Note: the PDK is modified. The flow below ran on ASAP7 with modified .lib files, in which the cells' delays, pin capacitances and power were randomly rescaled. The results are therefore not those of the original ASAP7. The other PDK files (.lef, .gds, wire RC) are unchanged.

**config.mk**
```make
export PLATFORM = asap7
export DESIGN_NAME = vga_fb_ctrl
export DESIGN_NICKNAME = d
export VERILOG_FILES = /design/src/rtl/vga_fb_ctrl.sv
export SDC_FILE = /design/constraint.sdc
export NUM_CORES = 1
export LEC_CHECK = 0
export ABC_AREA = 1
export BUFFER_PORTS_ARGS = -buffer_cell BUFx4_ASAP7_75t_R
export CAP_MARGIN = 20
export CORE_ASPECT_RATIO = 1.2
export CORE_MARGIN = 2
export CORE_UTILIZATION = 57
export CORNER = WC
export CTS_BUF_LIST = BUFx16f_ASAP7_75t_R
export CTS_CLUSTER_SIZE = 30
export DETAILED_ROUTE_END_ITERATION = 10
export GPL_TIMING_DRIVEN = 0
export PLACE_DENSITY_LB_ADDON = 0.2
export SLEW_MARGIN = 25
export SYNTH_ARGS = -nofsm -noshare
export SYNTH_HDL_FRONTEND = slang
export SYNTH_SLANG_ARGS = --single-unit
export WC_NLDM_LIB_FILES = /design/modified/asap7sc7p5t_AO_RVT_SS_nldm_211120.lib /design/modified/asap7sc7p5t_INVBUF_RVT_SS_nldm_220122.lib /design/modified/asap7sc7p5t_OA_RVT_SS_nldm_211120.lib /design/modified/asap7sc7p5t_SIMPLE_RVT_SS_nldm_211120.lib /design/modified/asap7sc7p5t_SEQ_RVT_SS_nldm_220123.lib
```
**constraint.sdc**
```tcl
# times in ps, capacitances in fF
create_clock -name clk -period 680 [get_ports clk]
set_clock_uncertainty 15 [all_clocks]
set_input_delay 68 -clock clk [delete_from_list [all_inputs] [get_ports clk]]
set_output_delay 68 -clock clk [all_outputs]
set_load 1 [all_outputs]
```
**src/rtl/vga_fb_ctrl.sv**
```systemverilog
// ============================================================================
// Module  : vga_fb_ctrl
// Purpose : Shares a 1RW framebuffer RAM between a sequential display-read
//           stream (into a prefetch FIFO) and a host write port.
// Revision: 1.0
// ============================================================================
`default_nettype none

module vga_fb_ctrl #(
  parameter int AW         = 10,
  parameter int DW         = 12,
  parameter int FRAME_SIZE = 1 << AW,
  parameter int DEPTH      = 4,
  parameter int LOW_WM     = 2
) (
  input  logic          clk,
  input  logic          rst,
  output logic          ram_we,
  output logic [AW-1:0] ram_addr,
  output logic [DW-1:0] ram_din,
  input  logic [DW-1:0] ram_dout,
  input  logic          host_valid,
  input  logic [AW-1:0] host_addr,
  input  logic [DW-1:0] host_data,
  output logic          host_ready,
  output logic          pix_valid,
  input  logic          pix_ready,
  output logic [DW-1:0] pix_data,
  output logic          pix_sof,
  input  logic          frame_restart
);

  localparam int            c_PW     = $clog2(DEPTH);
  localparam logic [c_PW:0] c_DEPTH  = (c_PW+1)'(DEPTH);
  localparam logic [c_PW:0] c_LOW_WM = (c_PW+1)'(LOW_WM);
  localparam logic [AW-1:0] c_LAST   = AW'(FRAME_SIZE - 1);

  logic [AW-1:0]   r_rd_addr;
  logic            r_inflight;
  logic            r_inflight_sof;
  logic [DW:0]     r_mem [DEPTH];
  logic [c_PW-1:0] r_wp;
  logic [c_PW-1:0] r_rp;
  logic [c_PW:0]   r_count;

  logic [c_PW:0]   w_occ;
  logic            w_read_go;
  logic            w_host_wr;
  logic            w_push;
  logic            w_pop;
  logic            w_pix_valid;

  // In-flight read counts toward occupancy so FIFO space is reserved at issue.
  assign w_occ       = r_count + (c_PW+1)'(r_inflight);
  assign w_read_go   = !rst && !frame_restart && (w_occ < c_DEPTH) &&
                       !(host_valid && (w_occ >= c_LOW_WM));
  assign host_ready  = !rst && !frame_restart && !w_read_go;
  assign w_host_wr   = host_valid && host_ready;

  assign ram_we      = w_host_wr;
  assign ram_addr    = w_host_wr ? host_addr : r_rd_addr;
  assign ram_din     = host_data;

  assign w_pix_valid = (r_count != '0);
  assign w_push      = r_inflight && !rst && !frame_restart;
  assign w_pop       = w_pix_valid && pix_ready && !rst && !frame_restart;

  assign pix_valid   = w_pix_valid;
  assign pix_data    = r_mem[r_rp][DW-1:0];
  assign pix_sof     = w_pix_valid && r_mem[r_rp][DW];

  always_ff @(posedge clk) begin
    if (w_push) begin
      r_mem[r_wp] <= {r_inflight_sof, ram_dout};
    end
  end

  always_ff @(posedge clk) begin
    if (rst || frame_restart) begin
      r_rd_addr      <= '0;
      r_inflight     <= 1'b0;
      r_inflight_sof <= 1'b0;
      r_wp           <= '0;
      r_rp           <= '0;
      r_count        <= '0;
    end else begin
      r_inflight <= w_read_go;
      if (w_read_go) begin
        r_rd_addr      <= (r_rd_addr == c_LAST) ? '0 : r_rd_addr + AW'(1);
        r_inflight_sof <= (r_rd_addr == '0);
      end
      if (w_push) begin
        r_wp <= r_wp + c_PW'(1);
      end
      if (w_pop) begin
        r_rp <= r_rp + c_PW'(1);
      end
      case ({w_push, w_pop})
        2'b10:   r_count <= r_count + (c_PW+1)'(1);
        2'b01:   r_count <= r_count - (c_PW+1)'(1);
        default: r_count <= r_count;
      endcase
    end
  end

endmodule

`default_nettype wire

```
**asap7_excerpts/config.mk**
```make
# From asap7/config.mk (excerpt)
# The design's config.mk overrides what is set with ?=.
export DONT_USE_CELLS          = *x1p*_ASAP7* *xp*_ASAP7*
export DONT_USE_CELLS          += SDF* ICG*
export IO_PLACER_H             ?= M4
export IO_PLACER_V             ?= M5
export PLACE_DENSITY ?= 0.60
export MIN_ROUTING_LAYER       ?= M2
export MIN_CLK_ROUTING_LAYER   ?= M4
export MAX_ROUTING_LAYER       ?= M7
```
**asap7_excerpts/tech.lef**
```lef
# From asap7/lef/asap7_tech_1x_201209.lef (excerpt)
LAYER M2
  TYPE ROUTING ;
  DIRECTION HORIZONTAL ;
  WIDTH 0.018 ;
  PITCH 0.045 0.036 ;
END M2
LAYER M3
  TYPE ROUTING ;
  DIRECTION VERTICAL ;
  PITCH 0.036 ;
  WIDTH 0.018 ;
END M3
LAYER M4
  TYPE ROUTING ;
  DIRECTION HORIZONTAL ;
  PITCH 0.048 ;
  WIDTH 0.024 ;
END M4
LAYER M5
  TYPE ROUTING ;
  DIRECTION VERTICAL ;
  PITCH 0.048 ;
  WIDTH 0.024 ;
END M5
LAYER M6
  TYPE ROUTING ;
  DIRECTION HORIZONTAL ;
  PITCH 0.064 ;
  WIDTH 0.032 ;
END M6
LAYER M7
  TYPE ROUTING ;
  DIRECTION VERTICAL ;
  PITCH 0.064 ;
  WIDTH 0.032 ;
  TYPE ROUTING ;
  DIRECTION VERTICAL ;
END M7
# From asap7/lef/asap7sc7p5t_28_R_1x_220121a.lef (excerpt)
SITE asap7sc7p5t
  CLASS CORE ;
  SIZE 0.054 BY 0.270 ;
END asap7sc7p5t
```
**asap7_excerpts/setRC.tcl**
```tcl
# From asap7/setRC.tcl (excerpt)
# Resistance in kohm and capacitance in fF, per um of wire. Final timing uses extracted values instead.
set_layer_rc -layer M2 -resistance 4.62311E-02 -capacitance 1.84542E-01
set_layer_rc -layer M3 -resistance 3.63251E-02 -capacitance 1.53955E-01
set_layer_rc -layer M4 -resistance 2.03083E-02 -capacitance 1.89434E-01
set_layer_rc -layer M5 -resistance 1.93005E-02 -capacitance 1.71593E-01
set_layer_rc -layer M6 -resistance 1.18619E-02 -capacitance 1.76146E-01
set_layer_rc -layer M7 -resistance 1.25311E-02 -capacitance 1.47030E-01
set_wire_rc -signal -resistance 3.23151E-02 -capacitance 1.73323E-01
set_wire_rc -clock -resistance 5.13971E-02 -capacitance 1.44549E-01
```
**asap7_excerpts/modified/cells.lib**
```liberty
/* Modified .lib (not the original ASAP7 values) */
/* An excerpt, not the whole library; the values are the modified ones that the flow read. Cells:
   for some kinds of gate, the type with the most instances after synthesis of run 1. Some cells of
   the worst setup path after layout of run 1 are included. Delay tables are given for some arcs of
   that path, cut to the rows and columns near its slews and loads. The other tables are samples,
   cut to their first index points. All files have the units and conditions of the first. Everything
   else is left out. */
/* /design/modified/asap7sc7p5t_AO_RVT_SS_nldm_211120.lib (modified) */
library (asap7sc7p5t_AO_RVT_SS_nldm_211120) {
  delay_model : table_lookup;
  capacitive_load_unit (1,ff);
  leakage_power_unit : "1pW";
  time_unit : "1ps";
  voltage_unit : "1V";
  nom_voltage : 0.63;
  lu_table_template (delay_template_7x7_x1) {
    variable_1 : input_net_transition;
    variable_2 : total_output_net_capacitance;
  }
  cell (AO21x1_ASAP7_75t_R) {
    area : 0.08748;
    leakage_power () {
      value : 1324.32;
    }
    pin (Y) {
      direction : output;
      function : "(A1 * A2) + (B)";
      max_capacitance : 46.08;
    }
    pin (A1) {
      direction : input;
      capacitance : 0.535086;
      rise_capacitance : 0.535086;
      fall_capacitance : 0.527342;
    }
    pin (A2) {
      direction : input;
      capacitance : 0.549382;
      rise_capacitance : 0.549135;
      fall_capacitance : 0.549382;
    }
    pin (B) {
      direction : input;
      capacitance : 0.550307;
      rise_capacitance : 0.546355;
      fall_capacitance : 0.550307;
    }
  }
  cell (AO21x2_ASAP7_75t_R) {
    area : 0.10206;
    pin (Y) {
      direction : output;
      function : "(A1 * A2) + (B)";
      max_capacitance : 92.16;
      timing () {
        related_pin : "A2";
        timing_sense : positive_unate;
        timing_type : combinational;
        cell_fall (delay_template_7x7_x1) {
          index_1 ("20, 40");
          index_2 ("5.76, 11.52");
          values ( \
            "55.4164, 70.9696", \
            "61.4934, 77.0593" \
          );
        }
      }
    }
    pin (A1) {
      direction : input;
      capacitance : 0.535551;
      rise_capacitance : 0.535551;
      fall_capacitance : 0.528345;
    }
    pin (A2) {
      direction : input;
      capacitance : 0.550873;
      rise_capacitance : 0.550873;
      fall_capacitance : 0.550765;
    }
    pin (B) {
      direction : input;
      capacitance : 0.5515;
      rise_capacitance : 0.547595;
      fall_capacitance : 0.5515;
    }
  }
}
/* /design/modified/asap7sc7p5t_INVBUF_RVT_SS_nldm_220122.lib (modified) */
library (asap7sc7p5t_INVBUF_RVT_SS_nldm_211120) {
  lu_table_template (delay_template_7x7_x1) {
    variable_1 : input_net_transition;
    variable_2 : total_output_net_capacitance;
  }
  cell (BUFx2_ASAP7_75t_R) {
    area : 0.0729;
    leakage_power () {
      value : 1414.43;
    }
    pin (Y) {
      direction : output;
      function : "A";
      max_capacitance : 92.16;
    }
    pin (A) {
      direction : input;
      capacitance : 0.42546;
      rise_capacitance : 0.42546;
      fall_capacitance : 0.425355;
    }
  }
  cell (BUFx4_ASAP7_75t_R) {
    area : 0.10206;
    pin (Y) {
      direction : output;
      function : "A";
      max_capacitance : 184.32;
      timing () {
        related_pin : "A";
        timing_sense : positive_unate;
        timing_type : combinational;
        cell_rise (delay_template_7x7_x1) {
          index_1 ("10, 20, 40");
          index_2 ("2.88, 5.76");
          values ( \
            "41.5869, 48.6577", \
            "45.876, 52.9303", \
            "54.94, 61.9506" \
          );
        }
      }
    }
    pin (A) {
      direction : input;
      capacitance : 0.429563;
      rise_capacitance : 0.429563;
      fall_capacitance : 0.428933;
    }
  }
  cell (INVx1_ASAP7_75t_R) {
    area : 0.04374;
    leakage_power () {
      value : 487.939;
    }
    pin (Y) {
      direction : output;
      function : "!A";
      max_capacitance : 46.08;
    }
    pin (A) {
      direction : input;
      capacitance : 0.4688;
      rise_capacitance : 0.4688;
      fall_capacitance : 0.468271;
    }
  }
  cell (INVx2_ASAP7_75t_R) {
    area : 0.05832;
    pin (Y) {
      direction : output;
      function : "!A";
      max_capacitance : 92.16;
      timing () {
        related_pin : "A";
        timing_sense : negative_unate;
        timing_type : combinational;
        cell_fall (delay_template_7x7_x1) {
          index_1 ("40, 80, 160");
          index_2 ("1.44, 2.88");
          values ( \
            "25.2892, 33.7922", \
            "34.1386, 46.2217", \
            "45.9407, 62.5862" \
          );
        }
      }
    }
    pin (A) {
      direction : input;
      capacitance : 0.898582;
      rise_capacitance : 0.898582;
      fall_capacitance : 0.897197;
    }
  }
}
/* /design/modified/asap7sc7p5t_OA_RVT_SS_nldm_211120.lib (modified) */
library (asap7sc7p5t_OA_RVT_SS_nldm_211120) {
  lu_table_template (delay_template_7x7_x1) {
    variable_1 : input_net_transition;
    variable_2 : total_output_net_capacitance;
  }
  power_lut_template (power_template_7x7_x1) {
    variable_1 : input_transition_time;
    variable_2 : total_output_net_capacitance;
  }
  cell (OA21x2_ASAP7_75t_R) {
    area : 0.10206;
    leakage_power () {
      value : 2171.24;
    }
    pin (Y) {
      direction : output;
      function : "(A1 * B) + (A2 * B)";
      max_capacitance : 92.16;
      internal_power () {
        related_pin : "B";
        when : "(!A1 * A2)";
        rise_power (power_template_7x7_x1) {
          index_1 ("5, 10, 20");
          index_2 ("1.44, 2.88, 5.76");
          values ( \
            "0.14316, 0.149449, 0.155308", \
            "0.141157, 0.147224, 0.153185", \
            "0.137774, 0.143268, 0.14922" \
          );
        }
      }
    }
    pin (A1) {
      direction : input;
      capacitance : 0.569436;
      rise_capacitance : 0.564247;
      fall_capacitance : 0.569436;
    }
    pin (A2) {
      direction : input;
      capacitance : 0.602646;
      rise_capacitance : 0.602646;
      fall_capacitance : 0.601781;
    }
    pin (B) {
      direction : input;
      capacitance : 0.590085;
      rise_capacitance : 0.590085;
      fall_capacitance : 0.583357;
    }
  }
  cell (OAI21x1_ASAP7_75t_R) {
    area : 0.11664;
    pin (Y) {
      direction : output;
      function : "(!A1 * !A2) + (!B)";
      max_capacitance : 46.08;
      timing () {
        related_pin : "A2";
        timing_sense : negative_unate;
        timing_type : combinational;
        cell_rise (delay_template_7x7_x1) {
          index_1 ("10, 20, 40");
          index_2 ("0.72, 1.44");
          values ( \
            "17.3557, 22.2553", \
            "20.0478, 24.9716", \
            "24.397, 29.9652" \
          );
        }
      }
    }
    pin (A1) {
      direction : input;
      capacitance : 1.14135;
      rise_capacitance : 1.14135;
      fall_capacitance : 1.13051;
    }
    pin (A2) {
      direction : input;
      capacitance : 0.970547;
      rise_capacitance : 0.970547;
      fall_capacitance : 0.968474;
    }
    pin (B) {
      direction : input;
      capacitance : 1.29599;
      rise_capacitance : 1.29497;
      fall_capacitance : 1.29599;
    }
  }
}
/* /design/modified/asap7sc7p5t_SIMPLE_RVT_SS_nldm_211120.lib (modified) */
library (asap7sc7p5t_SIMPLE_RVT_SS_nldm_211120) {
  lu_table_template (delay_template_7x7_x1) {
    variable_1 : input_net_transition;
    variable_2 : total_output_net_capacitance;
  }
  power_lut_template (power_template_7x7_x1) {
    variable_1 : input_transition_time;
    variable_2 : total_output_net_capacitance;
  }
  cell (AND3x1_ASAP7_75t_R) {
    area : 0.08748;
    leakage_power () {
      value : 844.368;
    }
    pin (Y) {
      direction : output;
      function : "(A * B * C)";
      max_capacitance : 46.08;
      timing () {
        related_pin : "A";
        timing_sense : positive_unate;
        timing_type : combinational;
        cell_rise (delay_template_7x7_x1) {
          index_1 ("5, 10");
          index_2 ("0.72, 1.44, 2.88");
          values ( \
            "45.3082, 53.5504, 67.8495", \
            "47.0184, 55.2121, 69.552" \
          );
        }
      }
    }
    pin (A) {
      direction : input;
      capacitance : 0.609021;
      rise_capacitance : 0.607221;
      fall_capacitance : 0.609021;
    }
    pin (B) {
      direction : input;
      capacitance : 0.567358;
      rise_capacitance : 0.567358;
      fall_capacitance : 0.557202;
    }
    pin (C) {
      direction : input;
      capacitance : 0.566481;
      rise_capacitance : 0.566481;
      fall_capacitance : 0.554363;
    }
  }
  cell (NAND2x1_ASAP7_75t_R) {
    area : 0.08748;
    leakage_power () {
      value : 989.303;
    }
    pin (Y) {
      direction : output;
      function : "(!A) + (!B)";
      max_capacitance : 46.08;
      timing () {
        related_pin : "A";
        timing_sense : negative_unate;
        timing_type : combinational;
        cell_rise (delay_template_7x7_x1) {
          index_1 ("5, 10");
          index_2 ("0.72, 1.44");
          values ( \
            "25.8145, 33.9999", \
            "28.65, 36.9057" \
          );
        }
      }
    }
    pin (A) {
      direction : input;
      capacitance : 1.03589;
      rise_capacitance : 1.03589;
      fall_capacitance : 0.99951;
    }
    pin (B) {
      direction : input;
      capacitance : 1.03538;
      rise_capacitance : 1.03527;
      fall_capacitance : 1.03538;
    }
  }
  cell (NOR2x1_ASAP7_75t_R) {
    area : 0.08748;
    leakage_power () {
      value : 770.942;
    }
    pin (Y) {
      direction : output;
      function : "(!A * !B)";
      max_capacitance : 46.08;
      timing () {
        related_pin : "A";
        timing_sense : negative_unate;
        timing_type : combinational;
        cell_rise (delay_template_7x7_x1) {
          index_1 ("20, 40");
          index_2 ("0.72, 1.44, 2.88, 5.76");
          values ( \
            "23.9229, 30.0583, 42.1388, 65.985", \
            "28.9844, 36.2811, 48.9732, 72.8871" \
          );
        }
      }
      internal_power () {
        related_pin : "B";
        rise_power (power_template_7x7_x1) {
          index_1 ("5, 10, 20");
          index_2 ("0.72, 1.44");
          values ( \
            "0.17011, 0.172586", \
            "0.165549, 0.168519", \
            "0.16187, 0.164285" \
          );
        }
      }
    }
    pin (A) {
      direction : input;
      capacitance : 0.864989;
      rise_capacitance : 0.840045;
      fall_capacitance : 0.864989;
    }
    pin (B) {
      direction : input;
      capacitance : 0.879202;
      rise_capacitance : 0.879202;
      fall_capacitance : 0.877617;
    }
  }
  cell (OR3x1_ASAP7_75t_R) {
    area : 0.08748;
    leakage_power () {
      value : 817.183;
    }
    pin (Y) {
      direction : output;
      function : "(A) + (B) + (C)";
      max_capacitance : 46.08;
      timing () {
        related_pin : "B";
        timing_sense : positive_unate;
        timing_type : combinational;
        cell_fall (delay_template_7x7_x1) {
          index_1 ("40, 80, 160");
          index_2 ("2.88, 5.76, 11.52");
          values ( \
            "58.6917, 72.819, 98.8442", \
            "66.0109, 80.2547, 106.362", \
            "76.3886, 91.0564, 117.672" \
          );
        }
      }
    }
    pin (A) {
      direction : input;
      capacitance : 0.538195;
      rise_capacitance : 0.538195;
      fall_capacitance : 0.53747;
    }
    pin (B) {
      direction : input;
      capacitance : 0.500685;
      rise_capacitance : 0.494223;
      fall_capacitance : 0.500685;
    }
    pin (C) {
      direction : input;
      capacitance : 0.501196;
      rise_capacitance : 0.49244;
      fall_capacitance : 0.501196;
    }
  }
  cell (XOR2x2_ASAP7_75t_R) {
    area : 0.16038;
    leakage_power () {
      value : 2073.66;
    }
    pin (Y) {
      direction : output;
      function : "(A * !B) + (!A * B)";
      max_capacitance : 92.16;
      timing () {
        related_pin : "A";
        timing_sense : positive_unate;
        timing_type : combinational;
        when : "!B";
        cell_rise (delay_template_7x7_x1) {
          index_1 ("5, 10");
          index_2 ("1.44, 2.88, 5.76");
          values ( \
            "44.3833, 52.5869, 66.7216", \
            "46.3404, 54.5264, 68.6511" \
          );
        }
      }
    }
    pin (A) {
      direction : input;
      capacitance : 0.728639;
      rise_capacitance : 0.673816;
      fall_capacitance : 0.728639;
    }
    pin (B) {
      direction : input;
      capacitance : 0.774994;
      rise_capacitance : 0.774994;
      fall_capacitance : 0.768111;
    }
  }
}
/* /design/modified/asap7sc7p5t_SEQ_RVT_SS_nldm_220123.lib (modified) */
library (asap7sc7p5t_SEQ_RVT_SS_nldm_220123) {
  lu_table_template (delay_template_7x7) {
    variable_1 : input_net_transition;
    variable_2 : total_output_net_capacitance;
  }
  power_lut_template (passive_power_template_7x1) {
    variable_1 : input_transition_time;
  }
  cell (DFFHQNx1_ASAP7_75t_R) {
    area : 0.2916;
    leakage_power () {
      value : 3557.51;
    }
    pin (QN) {
      direction : output;
      function : "IQN";
      max_capacitance : 46.08;
      timing () {
        related_pin : "CLK";
        timing_sense : non_unate;
        timing_type : rising_edge;
        cell_fall (delay_template_7x7) {
          index_1 ("5, 10, 20, 40");
          index_2 ("0.72, 1.44");
          values ( \
            "95.8312, 107.38", \
            "98.3511, 109.894", \
            "103.381, 114.924", \
            "112.877, 124.414" \
          );
        }
      }
    }
    pin (CLK) {
      direction : input;
      capacitance : 0.352844;
      rise_capacitance : 0.352788;
      fall_capacitance : 0.352844;
      internal_power () {
        when : "(!D * !QN)";
        fall_power (passive_power_template_7x1) {
          index_1 ("5, 10, 20");
          values ( \
            "0.410685, 0.408771, 0.405043" \
          );
        }
      }
    }
    pin (D) {
      direction : input;
      capacitance : 0.414534;
      rise_capacitance : 0.414534;
      fall_capacitance : 0.409739;
    }
    ff (IQN,IQNN) {
      clocked_on : "CLK";
      next_state : "!D";
    }
  }
}
```
Results with the modified .lib:
; Word level (Yosys, flattened, before mapping)
; Memories as Yosys holds them, arrays and structs flattened. A register that Yosys moved wholly into a read port is not among the register bits.
; Cells that the tools add are included.
[totals]
register_bits = 19
ram_bits = 52
in_bits = 39
out_inout_bits = 38
elab_cells = 45
mem_count = 1
[classes]
n_addsub = 6
magnitude_cmp = 2
eq_ne = 3
muxes = 7
reduce_logical = 20
[memory_table]
columns = name, depth, word_bits, rd, rd_ports_with_merged_regs, wr, line_no
row1 = r_mem, 4, 13, 1, 1, 1, 41  ; logic [DW:0] r_mem [DEPTH];
[ops]
columns = op, n
row1 = $mux 10, 2
row2 = $logic_and 1x1->1, 12
row3 = $add 10x1->10 const B, 1
row4 = $eq 10x10->1 const B, 1
row5 = $logic_not 10->1, 1
row6 = $pmux 3 s2, 1
row7 = $add 2x1->2 const B, 2
row8 = $logic_not 1->1, 4
row9 = $mux 2, 2
row10 = $add 3x1->3, 1
row11 = $add 3x1->3 const B, 1
row12 = $ge 3x2->1 const B, 1
row13 = $lt 3x3->1 const B, 1
row14 = $reduce_bool 3->1, 1
row15 = $sub 3x1->3 const B, 1
row16 = $eq 2x1->1 const B, 1
row17 = $eq 2x2->1 const B, 1
row18 = $mux 1, 2
row19 = $reduce_bool 2->1, 1
row20 = $logic_or 1x1->1, 1

; Logic depth before layout (Yosys ltp)
; Gate-level depths: netlist of run 1.
[logic_depth]
ltp_word = 9
ltp_mapped = 9
mapped_depth_nobuf = 8

; Worst setup path after synthesis of run 1
; OpenSTA, ideal clock, no wires.
[synth_path]
kind = register to output
from = register r_count[1]
to = output ram_addr[0]
arrival_ps = 481.8
t_required_ps = 597.0
path_slack_ps = 115.2
path_stages_with_launch = 9
path_buffers = 2
cell_sequence = DFFHQNx1 -> INVx1 -> NOR2x1 -> OR3x1 -> AO21x1 -> BUFx3 -> OR3x1 -> BUFx3 -> OAI21x1
[synth_via]
elab_chain_cells = 9
[synth_rtl]
columns = item, line_no
row1 = "start, declared", 44  ; logic [c_PW:0] r_count;
row2 = "start signal, assigned", 99  ; 2'b10: r_count <= r_count + (c_PW+1)'(1);
row3 = "start signal, assigned", 100  ; 2'b01: r_count <= r_count - (c_PW+1)'(1);
row4 = "start signal, assigned", 101  ; default: r_count <= r_count;
row5 = $add 3x1->3 *, 54  ; assign w_occ = r_count + (c_PW+1)'(r_inflight);
row6 = $ge 3x2->1, 56  ; !(host_valid && (w_occ >= c_LOW_WM));
row7 = $logic_and 1x1->1, 56
row8 = $logic_not 1->1, 56
row9 = $logic_and 1x1->1 *, 55  ; assign w_read_go = !rst && !frame_restart && (w_occ < c_DEPTH) &&
row10 = $logic_not 1->1 *, 57  ; assign host_ready = !rst && !frame_restart && !w_read_go;
row11 = $logic_and 1x1->1 *, 57
row12 = $logic_and 1x1->1 *, 58  ; assign w_host_wr = host_valid && host_ready;
row13 = $mux 10 *, 61  ; assign ram_addr = w_host_wr ? host_addr : r_rd_addr;
row14 = "end, declared", 19  ; output logic [AW-1:0] ram_addr,
; Mark *: on every way between the ends. The rest lies on a longest branch, timed or not.

; Worst setup path after layout of run 1
[layout_path]
from = register r_count[0]
to = output ram_addr[8]
; The elaborated chain is that of the path after synthesis.

; Cells and area after synthesis of run 1, for the excerpt's cell types
[synth_cells_by_type]
columns = cell_type, n, total_area_um2
row1 = OA21x2, 91, 9.287
row2 = DFFHQNx1, 73, 21.287
row3 = NOR2x1, 44, 3.849
row4 = NAND2x1, 43, 3.762
row5 = INVx1, 40, 1.750
row6 = BUFx2, 39, 2.843
row7 = AO21x1, 28, 2.449
row8 = OAI21x1, 20, 2.333
row9 = OR3x1, 13, 1.137
row10 = AND3x1, 4, 0.350
row11 = INVx2, 2, 0.117
row12 = XOR2x2, 1, 0.160
row13 = other types (12), 46, 6.546
row14 = total, 444, 55.871

; Cell delays on the worst setup path of the routed design of run 1
; Loads are pin plus wire capacitance. Wire resistance can move a delay away from a plain table lookup.
[layout_path_start]
kind = register to output
launch_clock_arrival_ps = 73.3
[layout_path_arcs]
columns = cell_type, pins, edge_in_out, wire_delay_in_ps, input_slew_ps, fanout, load_cap_fF, arc_delay_ps
row1 = DFFHQNx1, CLK -> QN, rise -> fall, 0.0, 16.2, 1, 0.95, 105.1
row2 = BUFx6f, A -> Y, fall -> fall, 0.0, 45.9, 6, 5.68, 47.6
row3 = NOR2x1, A -> Y, fall -> rise, 0.6, 21.1, 2, 1.71, 32.7
row4 = INVx2, A -> Y, rise -> fall, 0.1, 61.9, 2, 1.87, 33.1
row5 = OA21x2, A1 -> Y, fall -> fall, 0.2, 35.7, 2, 1.91, 47.9
row6 = AO21x2, A2 -> Y, fall -> fall, 0.3, 21.8, 9, 6.47, 57.4
row7 = OR3x1, B -> Y, fall -> fall, 0.8, 45.2, 3, 3.21, 61.1
row8 = BUFx6f, A -> Y, fall -> fall, 0.3, 40.6, 5, 5.97, 46.1
row9 = OAI21x1, A2 -> Y, fall -> rise, 1.3, 22.2, 1, 0.60, 19.7
row10 = BUFx4, A -> Y, rise -> rise, 0.1, 24.6, 1, 1.39, 44.3
[layout_capture]
arrival_ps = 572.2
t_required_ps = 597.0
path_slack_ps = 24.8

Results with the modified .lib:
==> results of run 1 <==
final cells by class:
type | count | area, um^2
Sequential cell | 73 | 21.3
Tap cell | 78 | 2.27
Buffer | 44 | 3.44
Timing Repair Buffer | 68 | 6.94
Inverter | 42 | 1.91
Fill cell | 478 | 26.0
Clock buffer | 9 | 2.89
Multi-Input combinational cell | 284 | 29.3
Clock inverter | 7 | 0.394
metrics by stage:
step                      hold WS, ps  util (%)
after floorplan                  60.4         -
after global placement           89.3      68.5
after detailed placement         91.1      68.5
after CTS                        28.5      72.3
after global routing             29.2      72.5
final                            31.1      72.5
flip-flops by register name (all words and copies together), names as in the netlist, named ones only:
signal / count
r_count: 3
r_wp: 2
r_mem: 52
r_inflight: 1
r_inflight_sof: 1
r_rd_addr: 10
r_rp: 2
per-layer routing:
layer | vias to the layer above | wire [um]
M7 | - | 0
M6 | 2 | 0
M5 | 2 | 77
M4 | 80 | 79
M3 | 220 | 599
M2 | 2185 | 403
M1 | 1616 | -
synth_stat cells, types with 4 or more instances:
cell | instances | area [um^2]
INVx1 | 40 | 1.75
OR4x1 | 4 | 0.408
NAND2x1 | 43 | 3.76
AO31x2 | 11 | 2.57
BUFx3 | 5 | 0.437
AO21x1 | 28 | 2.45
AOI21x1 | 15 | 1.75
DFFHQNx1 | 73 | 21.3
NOR2x1 | 44 | 3.85
OA21x2 | 91 | 9.29
AND3x1 | 4 | 0.350
OAI21x1 | 20 | 2.33
BUFx2 | 39 | 2.84
OR3x1 | 13 | 1.14
cells by family after synthesis:
family	after synthesis	synth area share, %
AO/OA/AOI/OAI	167	33.4
buffers and inverters	87	9.47
XOR/XNOR	1	0.287
AND/OR/NAND/NOR	116	18.7
flip-flops	73	38.1
cells in the final DEF, fill, tap and decap left out, types with 2 or more instances in the layout:
master    synthesis  final
AO31x2           11     11
BUFx16f           0      9
OR2x2             2      2
BUFx3             5      6
BUFx6f            1      3
OR5x1             2      2
INVx2             2      9
AOI21x1          15     15
AND3x1            4      4
BUFx4             0     64
OA21x2           91     91
OR4x1             4      4
OR3x1            13     13
NOR2x1           44     44
BUFx2            39     38
AO21x1           28     27
OAI21x1          20     20
NAND2x1          43     43
OAI22x1           2      2
INVx1            40     39
DFFHQNx1         73     73
worst max-delay path, cell delays in order (launching register included):
cell      delay, ps
DFFHQNx1        105
BUFx6f           48
NOR2x1           33
INVx2            33
OA21x2           48
AO21x2           57
OR3x1            61
BUFx6f           46
OAI21x1          20
BUFx4            44
power breakdown:
group	leakage, uW	switching, uW	total [uW]	internal, uW
clock	0.0509	35.2	132	96.3
combinational	0.528	15.2	47.0	31.3
sequential	0.254	4.53	104	99.6
total	0.833	55.0	283	227
path summary, 6_finish.rpt:
path | cells past startpoint | endpoint
worst max-delay path | 9 | ram_addr[8]
worst min-delay path | 2 | r_mem[1][4]$_DFFE_PP_
worst max register to register | 7 | r_mem[0][9]$_DFFE_PP_
worst min register to register | 1 | r_mem[1][12]$_DFFE_PP_
repair_timing:
item | CTS | global route
setup endpoints to repair | 10 | 10
hold buffers | 0 | 0
gates resized for setup | 5 | 5
pin swaps | 0 | 2
setup buffers | 2 | 1
cloned | 0 | 1
==> results_dict.tcl, run 1 <==
set metrics [dict create \
    track_usage_pct 7.46 \
    place_ws_ps 32.3 \
    wire_per_inst_um 1.92 \
    drtIter0Drc 67 \
    drc 0 \
    yosysSeqAreaShare_pct 38.1 \
    fin_nets 561 \
    timing.rr.start "r_inflight$_SDFF_PP0_" \
    worstMarginPinSlew_ps 167 \
    synthArstFlopShare_pct 0 \
    synthFlopType "DFFHQNx1" \
    setup_ws_ps 24.8 \
    rows 39 \
    viasPerCell 6.79 \
    end_kind "primary output" \
    io_pins 77 \
    root_buffer "BUFx16f" \
    critPathRequiredTime_ps 597 \
    grt_util_m2_pct 15.0 \
    ant_nets 0 \
    design.die.area_um2 194 \
    drt-total-wl_um 1160 \
    cp.arrival_ps 572 \
    m4_usage_pct 1.56 \
    grt_remaining_overflow 0 \
    setup_viol 0 \
    worstSetupStartpoint "r_count[0]$_SDFFE_PP0P_" \
    htree_levels 3 \
    reg2reg_setup_slack_ps 108 \
    fin_crit_ps 655 \
    grt_pass1_vias 3911 \
    grt_max_degree 12 \
    p_leak_uw 0.833 \
    start_kind "flop" \
    synthesis.nets 483 \
    grt_pass1_wl_um 1880 \
    irDropWorstVdd_v 0.00183 \
    slew_violations 0 \
    dpl.hpwl_um 851 \
    fin_tns_setup_ps 0 \
    dp.cells 586 \
    p_per_area_nw_per_um2 4130 \
    maxCapViolCount 0 \
    syn_area_um2 55.9 \
    status "complete, no violations" \
    holdCritStartpoint "ram_dout[4]" \
    min_period_over_period_pct 96.4 \
    gp_congestion 0.563 \
    grtUsagem3_pct 15.7 \
    clk_pin_slew_ps 16 \
    syn_avg_cell_area_um2 0.126 \
    worstSetupPathType "reg -> out" \
    finalHoldViolCount 0 \
    cts_buffers 9 \
    finalPower_uw 283 \
    synth-seq-cells 73 \
    clk_latency_ps 74 \
    start_util_pct 59.2 \
    clkSinkCount 73 \
    drive_gt1_share_pct 45.5 \
    rsz0062_at_grt "false" \
    dieWidth_um 13.0 \
    placed_cell_area_um2 64.7 \
    yosys_warnings 1 \
    fin_area_um2 68.4 \
    maxSlewHeadroom_pct 47.7 \
    io_buffers 64 \
    ys_types 24 \
    synthCells 444 \
    core_area_um2 94.4 \
    cp_max_fo 9 \
    clockBufferDepth 2 \
    cts_tree "built" \
    top_usage_layer "M3" \
    insertedDiodeCount 0 \
    dieHeight_um 14.8 \
    final_cells 605 \
    area.growth.synth_to_final_pct 22.5 \
    max_freq_mhz 1530 \
    via_count 4105 \
    dr.pass1.iters 3 \
    min_path_type "in -> reg" \
]
Power figures use the tool's default switching activity.
==> inputs of run 2 (changes only) <==
--- a/config.mk
+++ b/config.mk
@@ -5,18 +5,18 @@
 export SDC_FILE = /design/constraint.sdc
 export NUM_CORES = 1
 export LEC_CHECK = 0
-export ABC_AREA = 1
 export BUFFER_PORTS_ARGS = -buffer_cell BUFx4_ASAP7_75t_R
 export CAP_MARGIN = 20
 export CORE_ASPECT_RATIO = 1.2
 export CORE_MARGIN = 2
-export CORE_UTILIZATION = 57
+export CORE_UTILIZATION = 56
 export CORNER = WC
 export CTS_BUF_LIST = BUFx16f_ASAP7_75t_R
 export CTS_CLUSTER_SIZE = 30
 export DETAILED_ROUTE_END_ITERATION = 10
 export GPL_TIMING_DRIVEN = 0
 export PLACE_DENSITY_LB_ADDON = 0.2
+export REMOVE_ABC_BUFFERS = 1
 export SLEW_MARGIN = 25
 export SYNTH_ARGS = -nofsm -noshare
 export SYNTH_HDL_FRONTEND = slang
Results with the modified .lib:
==> run 2 against run 1 <==
Effect of this change: largest power group unchanged; die area shrank 2.9%; register-to-register slack lost 51 ps; core utilization shrank 1.6 points; final area shrank 7.0%; combinational power grew 8.9%; final cell count shrank 8.6%; wire length shrank 20%; largest cell class unchanged.
==> results_dict.tcl, run 2 <==
set metrics [dict create \
    design.die.area_um2 188 \
    dpl.hpwl_um 687 \
    rsz0062_at_grt "false" \
    largest_reg_flops 52 \
    synth_common_cells "DFFHQNx1 (73), AO21x1 (58), NOR2x1 (48)" \
    yosys.area_share.xor_xnor_pct 2.13 \
    synth.area.top_cells "DFFHQNx1 (40%), AO21x1 (9.6%), NOR2x1 (8.0%)" \
    reg2reg_setup_slack_ps 57 \
    rows 38 \
    yosysTopAreaCell "DFFHQNx1" \
    synthAdderAreaFrac_pct 0 \
    irDropWorstVdd_v 0.00239 \
    grt_remaining_overflow 0 \
    dieHeight_um 14.6 \
    area.growth.synth_to_final_pct 20.8 \
    layout_common_cells "DFFHQNx1 (67), AO21x1 (58), BUFx4 (52), NOR2x1 (48), NAND2x1 (46)" \
    grt_pass1_wl_um 1510 \
    synth_compound_area_share_pct 23.1 \
    synth-seq-cells 73 \
    postLayoutCoreUtil_pct 70.9 \
    clockBufferDepth 2 \
    track_usage_pct 6.09 \
    slew_violations 0 \
    yosys_warnings 1 \
    core_area_um2 89.8 \
    synthCells 421 \
    final_common_cell "DFFHQNx1" \
    wire_per_inst_um 1.67 \
    syn_avg_cell_area_um2 0.125 \
    crit_slowest_cell "DFFHQNx2" \
    p_leak_uw 0.796 \
    synth_comb_area_leader "simple AND/OR/NAND/NOR gates" \
    power_frac_clock_pct 44.1 \
    placed_cell_area_um2 59.4 \
    start_util_pct 58.7 \
    worstRegToRegCells 9 \
    clkSinkCount 73 \
    p_sw_share_pct 18.8 \
    io_buffers 52 \
    r2r-end "r_mem[1][11]$_DFFE_PP_" \
    drive_gt1_share_pct 38.2 \
    finalHoldViolCount 0 \
    synthFlopType "DFFHQNx1" \
    yosysSeqAreaShare_pct 40.4 \
    largestRegisters "r_mem: 52 flops, r_rd_addr: 10 flops, r_count: 3 flops" \
    fin_tns_setup_ps 0 \
    timing.rr.start "r_inflight$_SDFF_PP0_" \
    path_cells "OA211x2, INVx1, AND4x2, BUFx6f, NOR2x1, AO21x1, BUFx4" \
    grt_pass1_vias 3387 \
    htree_levels 3 \
    viasPerCell 6.28 \
    cp_max_fo 11 \
    p_int_uw 237 \
    crit_family "flip-flops" \
    via_count 3471 \
    worstSetupPathType "reg -> out" \
    yosysMostFrequentCell "DFFHQNx1" \
    end_kind "primary output" \
    maxSlewHeadroom_pct 49.6 \
    p_sw_uw 55.1 \
    finalPower_uw 292 \
    io_pins 77 \
    worstMarginPinSlew_ps 161 \
    cp.arrival_ps 563 \
    insertedDiodeCount 0 \
    synthArstFlopShare_pct 0 \
    clk_pin_slew_ps 16 \
    min_path_type "in -> reg" \
    power_frac_seq_pct 38.4 \
    cp_num_buf_inv 3 \
    drt-total-wl_um 925 \
    cts_hold_buf 0 \
    setup_viol 0 \
    gp_congestion 0.537 \
    root_buffer "BUFx16f" \
    fin_crit_ps 646 \
    combPwrFrac_pct 17.5 \
    critPathRequiredTime_ps 597 \
    holdCritStartpoint "ram_dout[4]" \
    fin_area_um2 63.6 \
    status "complete, no violations" \
    slowest_delay_ps 142 \
    start_kind "flop" \
    clk_latency_ps 73 \
    fin_nets 511 \
    cts_buffers 9 \
    dr.pass1.iters 3 \
    syn_area_um2 52.7 \
    synth-simple-area-share_pct 24.1 \
    largest_register "r_mem" \
    drc 0 \
    hold_end "r_mem[1][4]$_DFFE_PP_" \
    dieWidth_um 12.9 \
    drtIter0Drc 67 \
    grt_max_degree 17 \
    min_path_cells 2 \
    ys_types 28 \
    cts_tree "built" \
    ant_nets 0 \
    synth_top_cell_area_share_pct 40.4 \
    p_per_area_nw_per_um2 4600 \
    min_period_over_period_pct 95.0 \
    max_freq_mhz 1550 \
    maxCapViolCount 0 \
]
[run 2: cell count changes in the layout (fill, tap and decap cells not counted), moves of 7 or more]
cell | before | now
OA211x2 | 0 | 21
OA21x2 | 91 | 33
OAI21x1 | 20 | 9
AOI21x1 | 15 | 1
BUFx3 | 6 | 18
BUFx6f | 3 | 10
AO21x1 | 27 | 58
BUFx2 | 38 | 0
BUFx4 | 64 | 52
AO31x2 | 11 | 0
[run 2: worst max path at each step]
| stage | from | to | slack, ps | depth (start not counted) |
|---|---|---|---|---|
| finish | r_count[0]$_SDFFE_PP0P_ | ram_addr[3] | 34 | 7 |
| detailed placement | r_count[2]$_SDFFE_PP0P_ | ram_addr[3] | -13 | 6 |
| global route | r_count[0]$_SDFFE_PP0P_ | ram_addr[3] | 21 | 7 |
| global placement | flop | pix_sof | -213 | 4 |
| floorplan | flop | pix_sof | -86 | 3 |
| CTS | r_count[0]$_SDFFE_PP0P_ | ram_addr[7] | 31 | 7 |
[run 2: cell type report]
type	count	area, um^2
Fill cell	493	26.1
Multi-Input combinational cell	268	26.1
Sequential cell	73	21.4
Timing Repair Buffer	85	9.16
Clock buffer	9	2.89
Tap cell	76	2.22
Inverter	35	1.55
Clock inverter	7	0.335
[run 2: power groups by stage]
stage	registers [uW]	logic, uW	clock network [uW]
after global placement	115	49.3	0
after detailed placement	115	50.4	0
final	112	51.2	129
after global routing	113	53.9	134
after CTS	112	51.8	130
after floorplan	114	32.8	0
[run 2: logic make-up after synthesis]
group / count (synthesis)
XOR/XNOR: 7
flip-flops: 73
AO/OA/AOI/OAI: 123
buffers and inverters: 81
AND/OR/NAND/NOR: 137
[run 2: metal layers]
layer	GRT usage, %	wire length (um)	vias to the layer above
M5	2.70	45	12
M1	-	-	1475
M6	0.518	6	0
M2	11.4	349	1816
M3	12.8	452	119
M4	2.45	72	49
M7	0	0	-
[run 2: stage by stage]
step	instances	setup WS [ps]	hold slack (ps)
2_1_floorplan	375	-85.6	60.5
3_5_place_dp	527	-13.1	110
5_1_grt	553	20.8	28.6
3_3_place_gp	503	-213	110
4_1_cts	553	31.2	29.2
6_report	553	34.0	30.7
[run 2: timing repair]
item                       4_1_cts  5_1_grt
resized for setup                4        0
setup buffers                    9        0
setup endpoints to repair       12        0
==> inputs of run 3 (changes only) <==
--- a/config.mk
+++ b/config.mk
@@ -5,11 +5,12 @@
 export SDC_FILE = /design/constraint.sdc
 export NUM_CORES = 1
 export LEC_CHECK = 0
+export ABC_AREA = 1
 export BUFFER_PORTS_ARGS = -buffer_cell BUFx4_ASAP7_75t_R
 export CAP_MARGIN = 20
 export CORE_ASPECT_RATIO = 1.2
 export CORE_MARGIN = 2
-export CORE_UTILIZATION = 56
+export CORE_UTILIZATION = 57
 export CORNER = WC
 export CTS_BUF_LIST = BUFx16f_ASAP7_75t_R
 export CTS_CLUSTER_SIZE = 30
Results with the modified .lib:
==> run 3 against run 2 <==
Effect of this change: combinational power fell by 17%; first-iteration DRC count down 19%; sequential share of layout area decreased by 1.7 points; final cell count rose by 3.3%; die area up 3.0%; sequential power is 6% lower; setup slack worse by 4.0 ps.
==> results_dict.tcl, run 3 (synthesized netlist as in run 1, its figures left out) <==
set metrics [dict create \
    drt-total-wl_um 1010 \
    whs_ps 29.3 \
    finalPower_uw 278 \
    clk_latency_ps 75 \
    dr.pass1.iters 4 \
    critPathRequiredTime_ps 597 \
    area.growth.synth_to_final_pct 19.5 \
    placed_cell_area_um2 62.9 \
    grt_remaining_overflow 0 \
    setup_viol 0 \
    fin_crit_ps 650 \
    layout_common_cells "OA21x2 (91), DFFHQNx1 (71), BUFx4 (52), NOR2x1 (44), NAND2x1 (43)" \
    slew_violations 0 \
    irDropWorstVdd_v 0.00197 \
    viasPerCell 6.59 \
    insertedDiodeCount 0 \
    cts_buffers 9 \
    largest_register "r_mem" \
    io_buffers 52 \
    cp.arrival_ps 567 \
    drc 0 \
    via_count 3762 \
    htree_levels 3 \
    drive_gt1_share_pct 42.4 \
    track_usage_pct 6.51 \
    ant_nets 0 \
    largest_reg_flops 52 \
    cp_max_fo 10 \
    status "complete, no violations" \
    fin_area_um2 66.7 \
    clkSinkCount 73 \
    worstMarginPinSlew_ps 166 \
    maxCapViolCount 0 \
    grt_max_degree 18 \
    dpl.hpwl_um 759 \
    worstSetupPathType "reg -> out" \
    io_pins 77 \
    clockBufferDepth 2 \
    dieHeight_um 14.8 \
    root_buffer "BUFx16f" \
    core_area_um2 94.4 \
    dieWidth_um 13.0 \
    final_common_cell "OA21x2" \
    max_freq_mhz 1540 \
    start_util_pct 59.2 \
    maxSlewHeadroom_pct 48.2 \
    grt_pass1_wl_um 1670 \
    wire_per_inst_um 1.77 \
    start_kind "flop" \
    fillers 496 \
    fin_nets 527 \
    clk_pin_slew_ps 16 \
    p_per_area_nw_per_um2 4170 \
    end_kind "primary output" \
    p_leak_uw 0.840 \
    gp_congestion 0.524 \
    drtIter0Drc 54 \
    design.die.area_um2 194 \
    finalHoldViolCount 0 \
    rows 39 \
    min_path_type "in -> reg" \
    rsz0062_at_grt "false" \
    grt_pass1_vias 3694 \
    min_period_over_period_pct 95.6 \
    cts_tree "built" \
    largestRegisters "r_mem: 52 flops, r_rd_addr: 10 flops, r_count: 3 flops" \
]
-- run 3: cell types whose count changed in the layout (fill, tap and decap cells not counted), moves of 8 or more --
cell and change:
OA21x2 +58, AO21x1 -30, OA211x2 -21, AOI21x1 +14
AO31x2 +11, OAI21x1 +11, BUFx3 -10, INVx2 +8
-- run 3: final cells by class --
type                            count  area [um^2]  share of cell area [%]
Sequential cell                    73         21.3                    32.0
Tap cell                           78         2.27                    3.41
Timing Repair Buffer               77         8.51                    12.8
Clock buffer                        9         2.89                    4.33
Clock inverter                      7        0.379                   0.568
Multi-Input combinational cell    285         29.4                    44.0
Inverter                           42         1.97                    2.95
-- run 3: metrics by stage --
step,cells,utilization [%],setup WS (ps),setup TNS [ps]
5_1_grt,571,70.7,3.97,0
2_1_floorplan,399,-,-54.3,-685
6_report,571,70.7,30.0,0
3_5_place_dp,549,66.7,6.71,0
4_1_cts,570,70.6,13.3,0
3_3_place_gp,529,63.6,-277,-3883
-- run 3: critical path, cell delays in order (launching register included) --
cell and delay (ps):
DFFHQNx1 127, NOR2x1 42, INVx1 41, OA21x2 50, AO21x1 70, OR3x2 84
INVx1 29, BUFx4 48
-- run 3: path summary, 6_finish.rpt --
check | start | endpoint | slack, ps | cells past startpoint
max | r_count[1]$_SDFFE_PP0P_ | ram_we | 30 | 7
max reg2reg | r_rd_addr[0]$_SDFFE_PP0P_ | r_rd_addr[8]$_SDFFE_PP0P_ | 99 | 7
min | ram_dout[4] | r_mem[1][4]$_DFFE_PP_ | 29 | 2
min reg2reg | r_mem[1][12]$_DFFE_PP_ | r_mem[1][12]$_DFFE_PP_ | 91 | 1
-- run 3: per-layer routing --
metal | GRT usage (%) | vias up | routed length (um) | share of wire (%)
M5 | 2.73 | 12 | 51 | 5.0
M2 | 12.7 | 2012 | 361 | 36
M1 | - | 1550 | - | -
M4 | 2.81 | 56 | 86 | 8.5
M3 | 13.2 | 132 | 506 | 50
M6 | 0.516 | 0 | 6 | 0.59
M7 | 0 | - | 0 | 0
-- run 3: what timing repair did --
action / in CTS / in global routing
hold buffers: 0 / 0
setup endpoints to repair: 11 / 3
gates cloned: 0 / 1
pin swaps: 2 / 1
resized for setup: 3 / 0
setup buffers: 5 / 0
-- run 3: report_power, final --
group / switching (uW) / internal, uW
combinational: 13.5 / 28.6
clock: 34.1 / 96.0
sequential: 5.30 / 99.7
